## config.mk

```make
export PLATFORM = asap7
export DESIGN_NAME = obi_sram_shim_flat
export DESIGN_NICKNAME = d
export VERILOG_FILES = /design/src/rtl/obi_sram_shim_if.sv /design/src/rtl/obi_sram_shim.sv /design/src/flat_wrapper.sv
export SDC_FILE = /design/constraint.sdc
export NUM_CORES = 1
export LEC_CHECK = 0
export CORE_MARGIN = 0.5
export CORE_UTILIZATION = 30
export CORNER = BC
export CTS_CLUSTER_SIZE = 25
export DETAILED_ROUTE_END_ITERATION = 16
export DONT_BUFFER_PORTS = 1
export GPL_TIMING_DRIVEN = 0
export PLACE_DENSITY_LB_ADDON = 0.25
export SYNTH_ARGS = -nofsm -noshare
export SYNTH_HDL_FRONTEND = slang
export SYNTH_SLANG_ARGS = --single-unit
```

## constraint.sdc

```tcl
# times in ps, capacitances in fF
create_clock -name clk_i -period 155 [get_ports clk_i]
set_clock_uncertainty 5 [all_clocks]
set_input_delay 15.5 -clock clk_i [delete_from_list [all_inputs] [get_ports clk_i]]
set_output_delay 15.5 -clock clk_i [all_outputs]
set_load 0.5 [all_outputs]
```

## src/rtl/obi_sram_shim_if.sv

```systemverilog
// OBI subordinate-side bus bundle between a crossbar manager port and the SRAM shim.
// The manager side drives requests and rready; the subordinate side returns grant and responses.
interface obi_sram_shim_if #(
    parameter int unsigned AddrWidth = 32,
    parameter int unsigned DataWidth = 32,
    parameter int unsigned IdWidth   = 8
);
    logic                   req;
    logic                   gnt;
    logic [AddrWidth-1:0]   addr;
    logic                   we;
    logic [DataWidth/8-1:0] be;
    logic [DataWidth-1:0]   wdata;
    logic [IdWidth-1:0]     aid;
    logic                   rvalid;
    logic                   rready;
    logic [DataWidth-1:0]   rdata;
    logic [IdWidth-1:0]     rid;
    logic                   err;

    modport master (
        output req, addr, we, be, wdata, aid, rready,
        input  gnt, rvalid, rdata, rid, err
    );

    modport slave (
        input  req, addr, we, be, wdata, aid, rready,
        output gnt, rvalid, rdata, rid, err
    );
endinterface

```

## src/rtl/obi_sram_shim.sv

```systemverilog
// Terminates an OBI manager port onto a single-port SRAM: range check, fixed-latency
// tracking pipeline, in-order fall-through response FIFO and a credit limit on outstanding work.
module obi_sram_shim #(
    parameter int unsigned AddrWidth      = 32,
    parameter int unsigned DataWidth      = 32,
    parameter int unsigned IdWidth        = 8,
    parameter int unsigned MemAddrWidth   = 12,
    parameter int unsigned MemLatency     = 1,
    parameter int unsigned NumOutstanding = 2
) (
    input  logic                    clk_i,
    input  logic                    rst_ni,
    obi_sram_shim_if.slave          sbr,
    output logic                    mem_req_o,
    input  logic                    mem_gnt_i,
    output logic                    mem_we_o,
    output logic [MemAddrWidth-1:0] mem_addr_o,
    output logic [DataWidth/8-1:0]  mem_be_o,
    output logic [DataWidth-1:0]    mem_wdata_o,
    input  logic [DataWidth-1:0]    mem_rdata_i
);
    localparam int unsigned Off      = $clog2(DataWidth / 8);
    localparam int unsigned CntWidth = $clog2(NumOutstanding + 1);
    localparam int unsigned PtrWidth = (NumOutstanding > 1) ? $clog2(NumOutstanding) : 1;

    typedef logic [CntWidth-1:0] cnt_t;
    typedef logic [PtrWidth-1:0] ptr_t;

    typedef struct packed {
        logic                 valid;
        logic [IdWidth-1:0]   id;
        logic                 we;
        logic                 err;
    } stage_t;

    typedef struct packed {
        logic [DataWidth-1:0] rdata;
        logic [IdWidth-1:0]   id;
        logic                 err;
    } rsp_t;

    function automatic ptr_t ptr_inc(input ptr_t p);
        return (p == ptr_t'(NumOutstanding - 1)) ? '0 : p + ptr_t'(1);
    endfunction

    cnt_t   cnt_q;
    cnt_t   fill_q;
    ptr_t   wr_ptr_q, rd_ptr_q;
    stage_t pipe_q [MemLatency];
    rsp_t   fifo_q [NumOutstanding];
    rsp_t   push_rsp, head;
    logic   avail, oor, accept, push, pop, fifo_empty, store;

    // Address bits above the macro's word range flag the access as out of range.
    if (AddrWidth > MemAddrWidth + Off) begin : g_oor
        assign oor = |sbr.addr[AddrWidth-1:MemAddrWidth+Off];
    end else begin : g_no_oor
        assign oor = 1'b0;
    end

    if (Off > 0) begin : g_byte_off
        logic unused_byte_off;
        assign unused_byte_off = ^sbr.addr[Off-1:0];
    end

    // Credit check uses only the registered count, so a same-cycle retire never frees a slot.
    assign avail       = (cnt_q < cnt_t'(NumOutstanding));
    assign mem_req_o   = sbr.req & avail & ~oor;
    assign sbr.gnt     = sbr.req & avail & (oor | mem_gnt_i);
    assign accept      = sbr.req & sbr.gnt;
    assign mem_we_o    = sbr.we;
    assign mem_addr_o  = sbr.addr[MemAddrWidth+Off-1:Off];
    assign mem_be_o    = sbr.be;
    assign mem_wdata_o = sbr.wdata;

    // NOTE: state registers use non-blocking assignments so every stage samples pre-edge values.
    always_ff @(posedge clk_i or negedge rst_ni) begin
        if (!rst_ni) begin
            for (int i = 0; i < MemLatency; i++) pipe_q[i] <= '0;
        end else begin
            pipe_q[0] <= '{valid: accept, id: sbr.aid, we: sbr.we, err: oor};
            for (int i = 1; i < MemLatency; i++) pipe_q[i] <= pipe_q[i-1];
        end
    end

    assign push           = pipe_q[MemLatency-1].valid;
    assign push_rsp.rdata = (pipe_q[MemLatency-1].we | pipe_q[MemLatency-1].err) ? '0 : mem_rdata_i;
    assign push_rsp.id    = pipe_q[MemLatency-1].id;
    assign push_rsp.err   = pipe_q[MemLatency-1].err;

    assign fifo_empty = (fill_q == '0);

    // NOTE: combinational blocks assign a default first so no path leaves head unassigned (no latch).
    always_comb begin
        head = '0;
        if (!fifo_empty) begin
            head = fifo_q[rd_ptr_q];
        end else if (push) begin
            head = push_rsp;
        end
    end

    assign sbr.rvalid = ~fifo_empty | push;
    assign sbr.rdata  = head.rdata;
    assign sbr.rid    = head.id;
    assign sbr.err    = head.err;
    assign pop        = sbr.rvalid & sbr.rready;
    // An entry consumed in its push cycle from an empty FIFO bypasses the storage.
    assign store      = push & ~(fifo_empty & pop);

    always_ff @(posedge clk_i or negedge rst_ni) begin
        if (!rst_ni) begin
            cnt_q    <= '0;
            fill_q   <= '0;
            wr_ptr_q <= '0;
            rd_ptr_q <= '0;
        end else begin
            cnt_q  <= cnt_q + cnt_t'(accept) - cnt_t'(pop);
            fill_q <= fill_q + cnt_t'(store) - cnt_t'(pop & ~fifo_empty);
            if (store)               wr_ptr_q <= ptr_inc(wr_ptr_q);
            if (pop && !fifo_empty)  rd_ptr_q <= ptr_inc(rd_ptr_q);
        end
    end

    // NOTE: the response storage has no reset; fill_q alone defines which entries are live.
    always_ff @(posedge clk_i) begin
        if (store) fifo_q[wr_ptr_q] <= push_rsp;
    end

    a_no_push_full : assert property (@(posedge clk_i) disable iff (!rst_ni)
        push |-> (fill_q != cnt_t'(NumOutstanding)));
    a_cnt_bound : assert property (@(posedge clk_i) disable iff (!rst_ni)
        cnt_q <= cnt_t'(NumOutstanding));
    a_rsp_stable : assert property (@(posedge clk_i) disable iff (!rst_ni)
        (sbr.rvalid && !sbr.rready) |=> (sbr.rvalid && $stable(sbr.rdata)
                                         && $stable(sbr.rid) && $stable(sbr.err)));
endmodule

```

## src/flat_wrapper.sv

```systemverilog
// flat-port wrapper written by rule: the top's interface ports become plain ports
module obi_sram_shim_flat 
#(
    parameter int unsigned AddrWidth      = 32,
    parameter int unsigned DataWidth      = 32,
    parameter int unsigned IdWidth        = 8,
    parameter int unsigned MemAddrWidth   = 12,
    parameter int unsigned MemLatency     = 1,
    parameter int unsigned NumOutstanding = 2
)
  (clk_i, rst_ni, mem_req_o, mem_gnt_i, mem_we_o, mem_addr_o, mem_be_o, mem_wdata_o, mem_rdata_i, sbr_req, sbr_addr, sbr_we, sbr_be, sbr_wdata, sbr_aid, sbr_rready, sbr_gnt, sbr_rvalid, sbr_rdata, sbr_rid, sbr_err);
  obi_sram_shim_if #(.AddrWidth(AddrWidth), .DataWidth(DataWidth), .IdWidth(IdWidth)) sbr_i ();
  input  logic clk_i;
  input  logic rst_ni;
  output logic mem_req_o;
  input  logic mem_gnt_i;
  output logic mem_we_o;
  output logic [MemAddrWidth-1:0] mem_addr_o;
  output logic [DataWidth/8-1:0] mem_be_o;
  output logic [DataWidth-1:0] mem_wdata_o;
  input  logic [DataWidth-1:0] mem_rdata_i;
  input wire logic [$bits(sbr_i.req)-1:0] sbr_req;
  input wire logic [$bits(sbr_i.addr)-1:0] sbr_addr;
  input wire logic [$bits(sbr_i.we)-1:0] sbr_we;
  input wire logic [$bits(sbr_i.be)-1:0] sbr_be;
  input wire logic [$bits(sbr_i.wdata)-1:0] sbr_wdata;
  input wire logic [$bits(sbr_i.aid)-1:0] sbr_aid;
  input wire logic [$bits(sbr_i.rready)-1:0] sbr_rready;
  output wire logic [$bits(sbr_i.gnt)-1:0] sbr_gnt;
  output wire logic [$bits(sbr_i.rvalid)-1:0] sbr_rvalid;
  output wire logic [$bits(sbr_i.rdata)-1:0] sbr_rdata;
  output wire logic [$bits(sbr_i.rid)-1:0] sbr_rid;
  output wire logic [$bits(sbr_i.err)-1:0] sbr_err;
  assign sbr_i.req = sbr_req;
  assign sbr_i.addr = sbr_addr;
  assign sbr_i.we = sbr_we;
  assign sbr_i.be = sbr_be;
  assign sbr_i.wdata = sbr_wdata;
  assign sbr_i.aid = sbr_aid;
  assign sbr_i.rready = sbr_rready;
  assign sbr_gnt = sbr_i.gnt;
  assign sbr_rvalid = sbr_i.rvalid;
  assign sbr_rdata = sbr_i.rdata;
  assign sbr_rid = sbr_i.rid;
  assign sbr_err = sbr_i.err;
  obi_sram_shim #(.AddrWidth(AddrWidth), .DataWidth(DataWidth), .IdWidth(IdWidth), .MemAddrWidth(MemAddrWidth), .MemLatency(MemLatency), .NumOutstanding(NumOutstanding)) u_core (.clk_i(clk_i), .rst_ni(rst_ni), .sbr(sbr_i), .mem_req_o(mem_req_o), .mem_gnt_i(mem_gnt_i), .mem_we_o(mem_we_o), .mem_addr_o(mem_addr_o), .mem_be_o(mem_be_o), .mem_wdata_o(mem_wdata_o), .mem_rdata_i(mem_rdata_i));
endmodule
```

== After elaboration in Yosys (flattened, before gate mapping) ==
Memories as Yosys holds them, arrays and structs flattened.
Index checks and enable logic that the tools add are counted.

* Add/subtract/negate cells: 6
* Magnitude comparators: 1
* Reductions and logical operators: 4
* Bitwise gates (word level): 15
* Multiplexer cells: 7

{| class="wikitable"
|+ Operator list
! operator !! number
|-
| 2-to-1 mux 41 bit || 2
|-
| 2-to-1 mux 32 bit || 1
|-
| OR reduction 18 bit || 1
|-
| AND 1 bit || 7
|-
| adder 2 x 1 -> 2 bit || 2
|-
| 2-to-1 mux 1 bit || 4
|-
| inverter 1 bit || 3
|-
| OR 1 bit || 3
|-
| adder 1 bit, second input constant || 2
|-
| AND 1 x 2 -> 2 bit || 1
|-
| logical NOT 2 bit || 1
|-
| less-than comparator 2 bit, second input constant || 1
|-
| inverter 1 -> 2 bit || 1
|-
| subtractor 2 x 1 -> 2 bit || 1
|-
| subtractor 2 bit || 1
|-
| logical AND 1 bit || 1
|-
| logical NOT 1 bit || 1
|}

* Input port bits: 114
* Output and inout port bits: 93
* Memories kept: 1
* Logic and storage cells: 42
* Flip-flop bits (word level): 17
* Memory bits (writable): 82

{| class="wikitable"
|+ Memory list
! name !! words !! bits a word !! read ports !! clocked after memory_dff !! write ports !! line !! text
|-
| u_core.fifo_q || 2 || 41 || 1 || 0 || 1 || obi_sram_shim.sv:50 || <nowiki>rsp_t fifo_q [NumOutstanding];</nowiki>
|}

== Longest topological paths before layout ==
Gate-level depths: netlist of run 1.

* Depth in word-level cells: 9
* Depth in mapped cells: 7
* Depth with buffers taken out: 4

== Least setup slack after synthesis of run 1 ==
OpenSTA, ideal clock, no wires.

* Kind: register -> register
* Start point: register u_core.fill_q[1]
* End point: memory u_core.fifo_q[0][20] (netlist name)
* Path buffers: 3
* Arrival time: 154.2 ps
* Cell stages (with the launch flop): 8
* Period minus slack after synthesis: 174.3 ps
* Path slack: -19.3 ps
* Library setup time: 15.1 ps
* Data required time: 134.9 ps
* Cells stage by stage: DFFASRHQNx1 > BUFx6f > AND3x1 > OR3x1 > BUFx6f > BUFx6f > NAND2x1 > OA21x2

* Longest elaborated chain between the ends: 9

{| class="wikitable"
|+ RTL lines
! what !! line !! text
|-
| from (decl) || obi_sram_shim.sv:47 || <nowiki>cnt_t fill_q;</nowiki>
|-
| from (signal assigned) || obi_sram_shim.sv:119 || <nowiki>fill_q <= fill_q + cnt_t'(store) - cnt_t'(pop & ~fifo_empty);</nowiki>
|-
| logical NOT 2 bit (*) || obi_sram_shim.sv:91 || <nowiki>assign fifo_empty = (fill_q == '0);</nowiki>
|-
| inverter 1 bit || obi_sram_shim.sv:103 || <nowiki>assign sbr.rvalid = ~fifo_empty | push;</nowiki>
|-
| OR 1 bit || obi_sram_shim.sv:103 ||
|-
| AND 1 bit || obi_sram_shim.sv:107 || <nowiki>assign pop = sbr.rvalid & sbr.rready;</nowiki>
|-
| AND 1 bit (*) || obi_sram_shim.sv:109 || <nowiki>assign store = push & ~(fifo_empty & pop);</nowiki>
|-
| inverter 1 bit (*) || obi_sram_shim.sv:109 ||
|-
| AND 1 bit (*) || obi_sram_shim.sv:109 ||
|-
| 2-to-1 mux 1 bit (*) || obi_sram_shim.sv:127 || <nowiki>if (store) fifo_q[wr_ptr_q] <= push_rsp;</nowiki>
|-
| 2-to-1 mux 1 bit (not written as such) (*) || obi_sram_shim.sv:127 ||
|-
| to (decl) || obi_sram_shim.sv:50 ||
|}

Every way passes the cells marked *; elsewhere a longest branch is shown, timed or not.

== Worst setup path after layout of run 1 ==
* Start point: register u_core.fill_q[0]
* End point: output port sbr_rdata[17]

* Longest elaborated chain between the ends: 2

{| class="wikitable"
|+ RTL lines
! what !! line !! text
|-
| logical NOT 2 bit || obi_sram_shim.sv:91 ||
|-
| 2-to-1 mux 41 bit || obi_sram_shim.sv:96 || <nowiki>if (!fifo_empty) begin</nowiki>
|-
| to (decl) || flat_wrapper.sv:31 || <nowiki>output wire logic [$bits(sbr_i.rdata)-1:0] sbr_rdata;</nowiki>
|}

No other way between the ends.

==> PnR_summary.wiki, run 1 <==
{| class="wikitable"
! Metric !! Value
|-
| Static Leakage || 0.0735 uW
|-
| Diode count || 0
|-
| Crit path max fanout || 5
|-
| 1st-pass router iterations || 4
|-
| Crit path arrival time || 200 ps
|-
| Multi-input gate area in the final layout || 39.3 um2
|-
| Fmax achieved || 4.54 GHz
|-
| Top Ports || a little over 200
|-
| Class of the tightest hold or removal check || in -> reg
|-
| TritonCTS Buffers || 9
|-
| Detail Route Antenna Nets || 0
|-
| Buffers & Inverters on Critical Path || 3
|-
| Count of cell types in the netlist || 26
|-
| Clk buf depth || 2
|-
| VDD IR max || 15.8 mV
|-
| Global-route wire length before repair || between 3 and 4 mm
|-
| Critical path startpoint category || flip-flop
|-
| Overall via count from detail_route || 6284
|-
| Die width || 16.9 um
|-
| Total of warnings raised by yosys || 1
|-
| Number of sinks handled by clock tree synthesis || 99
|-
| # nets final || 951
|-
| Status || complete, but fails checks
|-
| Die Ht || roughly 17 um
|-
| Core area || 248 um2
|-
| Routed Wire Length || between 2 and 2.5 mm
|-
| Via count of the first global-routing pass || 6528
|-
| Sequence of cells on the critical path || BUFx6f > AND2x4 > AND4x2 > BUFx6f > BUFx6f > AO21x1
|-
| Die Footprint || approximately 290 um2
|-
| Flip-flop and latch count after synthesis || 99
|-
| WP data required || 135 ps
|-
| Routability congestion estimate || roughly 0.56
|-
| Global route overflow || 0
|-
| Power, Total || 5330 uW
|-
| H-Tree Level Count || 3
|-
| Rel. slew slack || 0.803
|-
| Crit-path most repeated cell || BUFx6f_ASAP7_75t_R
|-
| Layout area overhead || 37.3%
|-
| Post-route DRC violation count || 0
|-
| Post-Synthesis Cell Area || 75.7 um2
|-
| Total power divided by cell area || 51200 nW/um2
|-
| Fill cell instance count of the final layout || around 1300
|-
| Kind of capture point of the worst setup path || output pin
|-
| Clk root buf || BUFx4_ASAP7_75t_R
|-
| Fraction of the cycle the final worst path needs || 1.42
|-
| Register cell area after layout || ~30 um2
|-
| RSZ-0062 raised after global routing || true
|-
| Clock latency on the worst-skew pair || 51 ps
|-
| Worst-case hold slack || 4.23 ps
|-
| DR vias/cell || about 6.6
|-
| Crit Path Category || reg -> out
|-
| Cell type with the highest aggregate area in the netlist || DFFHQNx1_ASAP7_75t_R
|-
| Starting density of the core || 0.306
|-
| Portion of synthesized cell area occupied by the leading cell type || 0.316
|-
| Pin count of the biggest net entering global routing || 18
|-
| Iter 0 DRT Violations || 130
|-
| Overall fraction of global-route tracks in use || 0.0878
|-
| I/O Buffers || 0
|-
| Final period demand of the worst path || 220 ps
|-
| Pin slew with the least headroom to its limit || roughly 63 ps
|-
| Worst setup slack after layout || -65.4 ps
|-
| Ranking of synthesized cells by area || DFFHQNx1_ASAP7_75t_R (32%), NAND2x1_ASAP7_75t_R (8.9%), OA21x2_ASAP7_75t_R (8.8%)
|-
| Sequential element share of the synthesized area || 0.401
|-
| Highest cell delay on the worst timing path || ~45 ps
|-
| Mean area per synthesized cell || between 0.1 and 0.15 um2
|-
| Violations in the final reports || negative setup slack
|-
| Synthesized instance count || 608
|-
| Number of hold violations in the final report || 0
|-
| CTS tree || built
|-
| Rows || 58
|-
| Setup-violating endpoint count in the final report || 131
|-
| Layout cell share with drive strength beyond 1 || 0.618
|-
| Clock-pin slew on the worst setup and hold paths || 22 ps
|-
| Final count of pins violating max slew || 0
|-
| Maximum Capacitance Violations || 0
|-
| Placed wire-length estimate || 1.28 mm
|-
| Worst-path cell with the longest stage delay || DFFASRHQNx1_ASAP7_75t_R
|-
| Routed wirelength normalized by instance count || between 2 and 2.5 um
|-
| CP top delay family || buffers and inverters
|}
[layout by cell type, fill, tap and decap left out, drive strengths merged, types with 6 or more instances in the layout]
cell,count
DFFHQN,82
OR2,34
NAND2,77
OA211,45
AND2,20
DFFASRHQN,17
INV,51
OR3,6
AND3,35
BUF,305
TIEHI,17
NOR2,13
OA21,65
AO21,41
AOI21,21
[stage by stage]
step | setup slack (ps) | util | instance area [um2] | cells | setup TNS (ps)
2_1_floorplan | -18.4 | - | 78.5 | 624 | -1260
3_3_place_gp | -30.8 | 0.331 | 81.9 | 740 | -2563
3_5_place_dp | -31.5 | 0.331 | 81.9 | 740 | -2615
4_1_cts | -66.6 | 0.398 | 98.7 | 938 | -5657
5_1_grt | -73.7 | 0.420 | 104 | 958 | -8157
6_report | -65.4 | 0.420 | 104 | 958 | -7257
[cell usage after synthesis]
master / number
OR3x2_ASAP7_75t_R: 1
AND3x1_ASAP7_75t_R: 35
NOR2x1_ASAP7_75t_R: 12
OR2x2_ASAP7_75t_R: 34
AND2x2_ASAP7_75t_R: 19
INVx1_ASAP7_75t_R: 46
OA21x2_ASAP7_75t_R: 65
XNOR2x2_ASAP7_75t_R: 4
OR4x1_ASAP7_75t_R: 5
NAND2x1_ASAP7_75t_R: 77
AO211x2_ASAP7_75t_R: 1
NOR2x2_ASAP7_75t_R: 1
BUFx6f_ASAP7_75t_R: 8
AO21x1_ASAP7_75t_R: 41
OR3x1_ASAP7_75t_R: 4
AND4x1_ASAP7_75t_R: 1
TIEHIx1_ASAP7_75t_R: 1
XNOR2x1_ASAP7_75t_R: 1
OA211x2_ASAP7_75t_R: 45
BUFx3_ASAP7_75t_R: 1
AOI21x1_ASAP7_75t_R: 21
DFFASRHQNx1_ASAP7_75t_R: 17
OAI21x1_ASAP7_75t_R: 1
DFFHQNx1_ASAP7_75t_R: 82
AND2x4_ASAP7_75t_R: 1
BUFx2_ASAP7_75t_R: 84
[cells by family (layout without fill, tap and decap cells)]
logic type / after synthesis / count (layout) / synth area share
and+or+nand+nor: 190 / 191 / 0.222
other: 1 / 17 / 0.000578
buffers and inverters: 139 / 356 / 0.124
AOI/OAI and AO/OA: 174 / 174 / 0.241
xor gates and xnor gates: 5 / 5 / 0.0108
DFF: 99 / 99 / 0.401
[final timing paths]
kind | startpoint | to | slack, ps | cells after the start
hold / removal | sbr_rready | u_core.rd_ptr_q | 4 | 4
hold reg to reg | u_core.pipe_q[4] | u_core.fifo_q[0][3] | 41 | 1
setup / recovery | u_core.fill_q[0] | sbr_rdata[17] | -65 | 6
min in group asynchronous | rst_ni | u_core.pipe_q[7] | 7 | 5
setup reg to reg | u_core.fill_q[0] | u_core.fifo_q[0][25] | -64 | 10
max in group asynchronous | rst_ni | u_core.rd_ptr_q | 117 | 5
[flip-flops by register name (all words and copies together), names as in the netlist]
signal	count
u_core.fill_q	2
u_core.pipe_q	10
u_core.push	1
u_core.rd_ptr_q	1
u_core.wr_ptr_q	1
u_core.fifo_q	82
u_core.cnt_q	2
[what timing repair did]
| action | 4_1_cts | 5_1_grt |
|---|---|---|
| hold buffers | 157 | 4 |
| endpoints found under the hold margin | 97 | 2 |
| resized for setup | 54 | 61 |
| gates cloned | 15 | 2 |
| setup endpoints to repair | 128 | 130 |
| setup buffers | 10 | 17 |
| pin swaps | 7 | 13 |
[report_power, final]
part	internal [uW]	leakage, uW	switching, uW
Combinational	1620	0.0580	1070
Clock	199	0.00122	350
Sequential	1740	0.0143	339
[routing by layer]
layer	global-route usage	wire length (um)	part of all wire	vias to the layer above
M1	-	-	-	2400
M2	0.188	767	0.37	3354
M3	0.188	1040	0.51	386
M4	0.0236	144	0.070	144
M5	0.0260	96	0.047	0
M6	0	0	0	0
M7	0	0	0	-
[worst min-delay path, delay by kind of cell]
kind | cells | cell delay (ps)
buffers and inverters | 2 | 24
AND/OR/NAND/NOR | 1 | 15
XOR/XNOR | 1 | 17
[final cells by class]
class                           instances  share of cell area
Timing Repair Buffer                  201               0.165
Sequential cell                        99               0.292
Buffer                                 93              0.0902
Clock inverter                          5             0.00435
Multi-Input combinational cell        370               0.378
Inverter                               46              0.0195
Tap cell                              116              0.0325
Clock buffer                           11              0.0112
Tie cell                               17             0.00715
No activity file was read; power rests on OpenSTA's default activity.
==> run 2: changes to the inputs <==
--- a/config.mk
+++ b/config.mk
@@ -6,7 +6,7 @@
 export NUM_CORES = 1
 export LEC_CHECK = 0
 export CORE_MARGIN = 0.5
-export CORE_UTILIZATION = 30
+export CORE_UTILIZATION = 40
 export CORNER = BC
 export CTS_CLUSTER_SIZE = 25
 export DETAILED_ROUTE_END_ITERATION = 16
==> run 2 against run 1 <==
  * The run still ends with negative setup slack unresolved
  * Critical path depth is the same
  * Maximum frequency down 0.73%
  * Sequential share of layout area rose by 0.45 points
  * Design area is 1.5% lower
  * Worst setup slack got worse by 1.6 ps
  * Cell count decreased by 2.2%
  * Global-route usage grew 2.3 points
  * Non-clock buffer count decreased by 6
  * Largest power group unchanged
  * Highest routed layer unchanged
==> PnR_summary.wiki, run 2 (synthesis results as in run 1) <==
{| class="wikitable"
! Metric !! Value
|-
| Status || complete, but fails checks
|-
| Violations in the final reports || negative setup slack
|-
| I/O Buffers || 0 (unchanged)
|-
| Kind of capture point of the worst setup path || output pin
|-
| Worst reg-to-reg setup slack || -59 ps (+5 ps)
|-
| Overall fraction of global-route tracks in use || 0.111 (+0.0231)
|-
| H-Tree Level Count || 3 (unchanged)
|-
| CTS tree || built
|-
| Post-layout instance area || 102 um2 (-1.5%)
|-
| TritonCTS Buffers || 9 (unchanged)
|-
| Number of gates on the worst path with buffers counted || 6 (unchanged)
|-
| R2r worst-path depth || 9 (-1)
|-
| Final count of pins violating max slew || 0 (unchanged)
|-
| DR vias/cell || 6.68 (+1.8%)
|-
| CP top delay family || buffers and inverters
|-
| 1st-pass router iterations || 4 (unchanged)
|-
| Routed Wire Length || 1.97 mm (-3.8%)
|-
| Rel. slew slack || 0.821 (+0.0178)
|-
| Post-placement cell area || 81.5 um2 (-0.57%)
|-
| Static Leakage || 0.0715 uW (-2.7%)
|-
| Highest cell delay on the worst timing path || 46 ps (about the same)
|-
| Worst-path cell with the longest stage delay || DFFASRHQNx1_ASAP7_75t_R
|-
| Die Footprint || 218 um2 (-24%)
|-
| Destination of the critical timing path || sbr_rdata[4]
|-
| Commonest cells after routing, fill and taps aside || BUFx2_ASAP7_75t_R (225), DFFHQNx1_ASAP7_75t_R (82), OA21x2_ASAP7_75t_R (65), NAND2x1_ASAP7_75t_R (47), OA211x2_ASAP7_75t_R (45)
|-
| Buffers & Inverters on Critical Path || 3 (unchanged)
|-
| Class of the tightest hold or removal check || in -> reg
|-
| Critical path startpoint category || flip-flop
|-
| Overall via count from detail_route || 6258 (-0.41%)
|-
| Number of sinks handled by clock tree synthesis || 99 (unchanged)
|-
| Top register by number of flip-flops || u_core.fifo_q
|-
| Clk buf depth || 2 (unchanged)
|-
| Rows || 50 (-14%)
|-
| Maximum Capacitance Violations || 0 (unchanged)
|-
| Starting density of the core || 0.409 (+0.103)
|-
| Setup-violating endpoint count in the final report || 131 (unchanged)
|-
| Sequence of cells on the critical path || BUFx6f > AND2x4 > AND4x2 > BUFx3 > BUFx6f > AO21x1
|-
| VDD IR max || 10.8 mV (-32%)
|-
| Die width || 14.8 um (-13%)
|-
| Fraction of the cycle the final worst path needs || 1.43 (+0.0105)
|-
| Pin slew with the least headroom to its limit || 57.4 ps (-5.71 ps)
|-
| Clock latency on the worst-skew pair || 51 ps (about the same)
|-
| Worst setup path startpoint || u_core.fill_q[1]
|-
| Crit path max fanout || 5 (unchanged)
|-
| Clk root buf || BUFx4_ASAP7_75t_R
|-
| Number of hold violations in the final report || 0 (unchanged)
|-
| Post-route DRC violation count || 0 (unchanged)
|-
| Routability congestion estimate || 0.580 (+3.5%)
|-
| Max FFs per register || 82 (unchanged)
|-
| Pin count of the biggest net entering global routing || 18 (unchanged)
|-
| Global route overflow || 0 (unchanged)
|-
| Fmax achieved || 4.50 GHz (-0.73%)
|-
| Via count of the first global-routing pass || 6280 (-3.8%)
|-
| Worst reg2reg endpoint || u_core.fifo_q[0][3]
|-
| Crit Path Category || reg -> out
|-
| Final period demand of the worst path || 222 ps (+1.63 ps)
|-
| Crit-path most repeated cell || BUFx6f_ASAP7_75t_R
|-
| Diode count || 0 (unchanged)
|-
| Iter 0 DRT Violations || 97 (-25%)
|-
| Worst flop-to-flop path startpoint || u_core.fill_q[1]
|-
| Layout cell share with drive strength beyond 1 || 0.613 (-0.00467)
|-
| Routed wirelength normalized by instance count || 2.10 um (-1.7%)
|-
| Core area || 185 um2 (-25%)
|-
| Clock-pin slew on the worst setup and hold paths || 22 ps (about the same)
|-
| RSZ-0062 raised after global routing || true
|-
| WP data required || 135 ps (about the same)
|-
| Die Ht || 14.8 um (-13%)
|-
| # nets final || 946 (-0.53%)
|-
| Crit path arrival time || 202 ps (+2 ps)
|-
| Top Ports || 207 (unchanged)
|-
| Layout area overhead || 35.2%
|-
| Placed wire-length estimate || 1.21 mm (-5.1%)
|-
| Most common library cell in the layout ignoring fill and taps || BUFx2_ASAP7_75t_R
|-
| Fin Setup TNS || -7167 ps (+90.3 ps)
|-
| Largest regs || u_core.fifo_q: 82 flops, u_core.pipe_q: 10 flops
|-
| Detail Route Antenna Nets || 0 (unchanged)
|-
| Worst setup slack after layout || -67.0 ps (-1.63 ps)
|-
| Global-route wire length before repair || 3.01 mm (-4.8%)
|-
| Power, Total || 5300 uW (-0.57%)
|-
| Total power divided by cell area || 51700 nW/um2 (+0.97%)
|}
-- run 2: cell count changes in the layout (fill, tap and decap cells not counted), sizes merged --
cell	before	now
NOR2	13	14
BUF	305	299
-- run 2: worst min path at each step --
| stage | start | endpoint | slack [ps] | cells after the start |
|---|---|---|---|---|
| after global routing | sbr_aid[3] | u_core.pipe_q[5] | 1 | 5 |
| final | sbr_req | u_core.cnt_q[1] | 3 | 5 |
| after CTS | sbr_aid[0] | u_core.pipe_q[2] | -21 | 3 |
| after global placement | rst_ni | u_core.pipe_q[6] | -6 | 0 |
| after floorplan | rst_ni | u_core.cnt_q[0] | -6 | 0 |
| after detailed placement | rst_ni | u_core.pipe_q[5] | -6 | 0 |
-- run 2: what timing repair did --
| action | in CTS | in global routing |
|---|---|---|
| hold buffers | 155 | 7 |
| pin swaps | 5 | 7 |
| endpoints found under the hold margin | 97 | 4 |
| setup buffers | 9 | 7 |
| setup endpoints to repair | 128 | 130 |
| cloned | 19 | 0 |
| gates resized for setup | 56 | 51 |
-- run 2: metrics by stage --
stage / worst slack, ps / hold WS, ps / std cells / utilization
3_3_place_gp: -30.4 / -6.12 / 724 / 0.440
5_1_grt: -74.2 / 1.08 / 937 / 0.553
2_1_floorplan: -18.4 / -6.40 / 624 / -
4_1_cts: -66.6 / -21.0 / 923 / 0.531
6_report: -67.0 / 3.21 / 937 / 0.553
3_5_place_dp: -31.0 / -6.11 / 724 / 0.440
-- run 2: power breakdown --
part           internal (uW)  switching [uW]  total [uW]
registers               1740             343        2080
clock network            206             356         562
logic                   1590            1060        2650
-- run 2: worst register-to-register path: cells and delay by family (launching register included) --
family | cells | stage delay [ps]
buf+inv | 5 | 91
flops | 1 | 46
compound gates | 1 | 8
simple gates | 3 | 55
-- run 2: cell type report --
type,instances,area (um2)
plain buffers,93,9.04
inverters,46,2.04
fillers,976,82.8
repair buffers,195,16.3
clock buffers,11,1.21
well taps,100,2.92
multi-input cells,371,39.3
tie cells,17,0.744
flip-flops and latches,99,30.4
clock inverters,5,0.437
-- run 2: metal layers --
metal	part of all wire	vias to the layer above	wire [um]	global-route usage
M3	0.49	418	971	0.232
M1	-	2391	-	-
M7	0	-	0	0
M5	0.042	0	82	0.0287
M2	0.38	3325	751	0.249
M4	0.083	124	163	0.0280
M6	0	0	0	0
==> run 3: changes to the inputs <==
--- a/config.mk
+++ b/config.mk
@@ -5,13 +5,13 @@
 export SDC_FILE = /design/constraint.sdc
 export NUM_CORES = 1
 export LEC_CHECK = 0
-export CORE_MARGIN = 0.5
 export CORE_UTILIZATION = 40
 export CORNER = BC
 export CTS_CLUSTER_SIZE = 25
 export DETAILED_ROUTE_END_ITERATION = 16
 export DONT_BUFFER_PORTS = 1
 export GPL_TIMING_DRIVEN = 0
+export MAX_ROUTING_LAYER = M5
 export PLACE_DENSITY_LB_ADDON = 0.25
 export SYNTH_ARGS = -nofsm -noshare
 export SYNTH_HDL_FRONTEND = slang
==> constraint.sdc (replaced) <==
# times in ps, capacitances in fF
create_clock -name clk_i -period 290 [get_ports clk_i]
set_clock_uncertainty 5 [all_clocks]
set_input_delay 29 -clock clk_i [delete_from_list [all_inputs] [get_ports clk_i]]
set_output_delay 29 -clock clk_i [all_outputs]
set_load 0.5 [all_outputs]
==> run 3 against run 2 <==
  * The run now ends clean
  * Die area rose by 14%
  * Total power shrank 51%
  * Clock power fell by 44%
  * Sequential power decreased by 49%
  * Register-to-register slack gained 160 ps
  * Worst setup slack improved by 100 ps
  * Worst hold slack improved by 1.8 ps
  * Sequential cell count stayed put
  * Routed wire length fell by 5.7%
  * Sequential share of layout area increased by 4.3 points
  * Non-clock buffer count decreased by 82
  * Critical path type unchanged
  * Largest cell class unchanged
  * Highest routed layer unchanged
==> PnR_summary.wiki, run 3 (synthesis results as in run 1) <==
{| class="wikitable"
! Metric !! Value
|-
| Status || finished, final reports clean
|-
| Crit Path Category || reg -> out
|-
| Layout area overhead || 18.0%
|-
| Number of hold violations in the final report || 0 (unchanged)
|-
| Top register by number of flip-flops || u_core.fifo_q
|-
| Post-CTS resize count || 0 (-100%)
|-
| Maximum Capacitance Violations || 0 (unchanged)
|-
| Most common library cell in the layout ignoring fill and taps || BUFx2_ASAP7_75t_R
|-
| Commonest cells after routing, fill and taps aside || BUFx2_ASAP7_75t_R (197), DFFHQNx1_ASAP7_75t_R (82), NAND2x1_ASAP7_75t_R (77), OA21x2_ASAP7_75t_R (65), INVx1_ASAP7_75t_R (46)
|-
| Placed wire-length estimate || 1.30 mm (+6.7%)
|-
| Layout cell share with drive strength beyond 1 || 0.522 (-0.0910)
|-
| Register cell area after layout || 30.4 um2 (unchanged)
|-
| Rows || 50 (unchanged)
|-
| Internal Power || 1730 uW (-51%)
|-
| Fin Setup TNS || 0 ps (+7167 ps)
|-
| Fill cell instance count of the final layout || 986 (+1.0%)
|-
| Total setup buffers inserted after CTS || 0 (-9)
|-
| Final period demand of the worst path || ~260 ps
|-
| Overall fraction of global-route tracks in use || 0.116 (+0.00507)
|-
| Routed Wire Length || 1.86 mm (-5.7%)
|-
| Rel. slew slack || 0.755 (-0.0657)
|-
| I/O Buffers || 0 (unchanged)
|-
| Die width || 15.8 um (+6.8%)
|-
| Core area || 185 um2 (unchanged)
|-
| Switching power || 838 uW (-52%)
|-
| 1st-pass router iterations || 4 (unchanged)
|-
| H-Tree Level Count || 3 (unchanged)
|-
| Via count of the first global-routing pass || 5803 (-7.6%)
|-
| Detail Route Antenna Nets || 0 (unchanged)
|-
| CTS hold repair buffers || 111 (-28%)
|-
| Critical path startpoint category || flip-flop
|-
| Fraction of the cycle the final worst path needs || 0.881
|-
| VDD IR max || 5.66 mV (-48%)
|-
| Fmax achieved || between 3 and 4 GHz
|-
| DR vias/cell || 6.81 (+2.0%)
|-
| Die Ht || 15.8 um (+6.8%)
|-
| Sequential power share || 0.416 (+0.023)
|-
| Class of the tightest hold or removal check || in -> reg
|-
| Setup slack at placement || 87.9 ps (+119 ps)
|-
| WP data required || 256 ps (+121 ps)
|-
| Kind of capture point of the worst setup path || output pin
|-
| Pin count of the biggest net entering global routing || 18 (unchanged)
|-
| Total power divided by cell area || 28800 nW/um2 (-44%)
|-
| Largest regs || u_core.fifo_q: 82 flops, u_core.pipe_q: 10 flops
|-
| Routed wirelength normalized by instance count || 2.18 um (+3.5%)
|-
| Top Ports || 207 (unchanged)
|-
| Clk buf depth || 2 (unchanged)
|-
| Multi-input gate area in the final layout || 35.9 um2 (-8.6%)
|-
| Global-route wire length before repair || 2.81 mm (-6.6%)
|-
| Routability congestion estimate || 0.628 (+8.4%)
|-
| Overall via count from detail_route || 5813 (-7.1%)
|-
| Power share of the combinational group || 0.461 (-0.040)
|-
| Max FFs per register || 82 (unchanged)
|-
| Worst setup slack after layout || 34.4 ps (+101 ps)
|-
| Clk root buf || BUFx4_ASAP7_75t_R
|-
| Starting density of the core || 0.409 (unchanged)
|-
| Number of sinks handled by clock tree synthesis || 99 (unchanged)
|-
| Clock-pin slew on the worst setup and hold paths || 23 ps (about the same)
|-
| Final count of pins violating max slew || 0 (unchanged)
|-
| # nets final || 862 (-8.9%)
|-
| Static Leakage || 0.0555 uW (-22%)
|-
| CTS tree || built
|-
| Global route overflow || 0 (unchanged)
|-
| Setup-violating endpoint count in the final report || 0 (-100%)
|-
| TritonCTS Buffers || 9 (unchanged)
|-
| Crit path max fanout || 10 (+5)
|-
| Die Footprint || 248 um2 (+14%)
|-
| Crit path arrival time || 222 ps (+20 ps)
|-
| Diode count || 0 (unchanged)
|-
| RSZ-0062 raised after global routing || false
|-
| Pin slew with the least headroom to its limit || 78.5 ps (+21.0 ps)
|-
| Post-route DRC violation count || 0 (unchanged)
|-
| Clock latency on the worst-skew pair || 51 ps (about the same)
|-
| Switch share || 0.326 (-0.00585)
|-
| Proportion of power drawn by the clock network || 0.123 (+0.017)
|-
| Iter 0 DRT Violations || 128 (+32%)
|}
-- run 3: path summary, 6_finish.rpt --
| kind | from | end | slack, ps | depth (start not counted) |
|---|---|---|---|---|
| max in group asynchronous | rst_ni | u_core.rd_ptr_q | 252 | 4 |
| max | u_core.fill_q[0] | sbr_rdata[10] | 34 | 5 |
| min reg2reg | u_core.fifo_q[1][5] | u_core.fifo_q[1][5] | 41 | 2 |
| min | sbr_aid[1] | u_core.pipe_q[3] | 5 | 4 |
| min in group asynchronous | rst_ni | u_core.pipe_q[7] | 11 | 4 |
| max reg2reg | u_core.fill_q[0] | u_core.fifo_q[0][36] | 106 | 7 |
-- run 3: metal layers --
metal,track usage,up-vias,wire length (um)
M1,-,2220,-
M2,0.185,3031,685
M3,0.181,413,874
M4,0.0281,149,152
M5,0.0413,0,144
M6,-,0,0
M7,-,-,0
-- run 3: worst max-delay path: stages, from the launching register on --
cell and delay [ps]:
DFFASRHQNx1_ASAP7_75t_R 45, BUFx6f_ASAP7_75t_R 18, AND2x4_ASAP7_75t_R 20, AND4x1_ASAP7_75t_R 38
BUFx2_ASAP7_75t_R 31, AO21x1_ASAP7_75t_R 19
-- run 3: cell type report --
| class | count | area share |
|---|---|---|
| Tap cell | 100 | 0.0326 |
| Clock inverter | 5 | 0.00457 |
| Multi-Input combinational cell | 369 | 0.402 |
| Sequential cell | 99 | 0.340 |
| Inverter | 46 | 0.0225 |
| Tie cell | 17 | 0.00832 |
| Timing Repair Buffer | 113 | 0.0922 |
| Clock buffer | 11 | 0.0155 |
| Buffer | 93 | 0.0826 |
-- run 3: power groups by stage --
stage / Sequential [uW] / Clock (uW) / Combinational [uW]
2_1_floorplan: 1080 / 0 / 1050
3_3_place_gp: 1090 / 0 / 1150
3_5_place_dp: 1090 / 0 / 1160
4_1_cts: 1070 / 320 / 1190
5_1_grt: 1080 / 333 / 1240
6_report: 1070 / 317 / 1190
-- run 3: metrics by stage --
step	cells	area, um2	utilization	total power [uW]	hold WS, ps
CTS	851	89.2	0.482	2580	0.00958
global route	853	89.4	0.483	2660	1.72
global placement	724	79.3	0.428	2230	7.52
detailed placement	724	79.3	0.428	2250	7.54
finish	853	89.4	0.483	2570	5.01
floorplan	624	76.4	-	2130	7.10
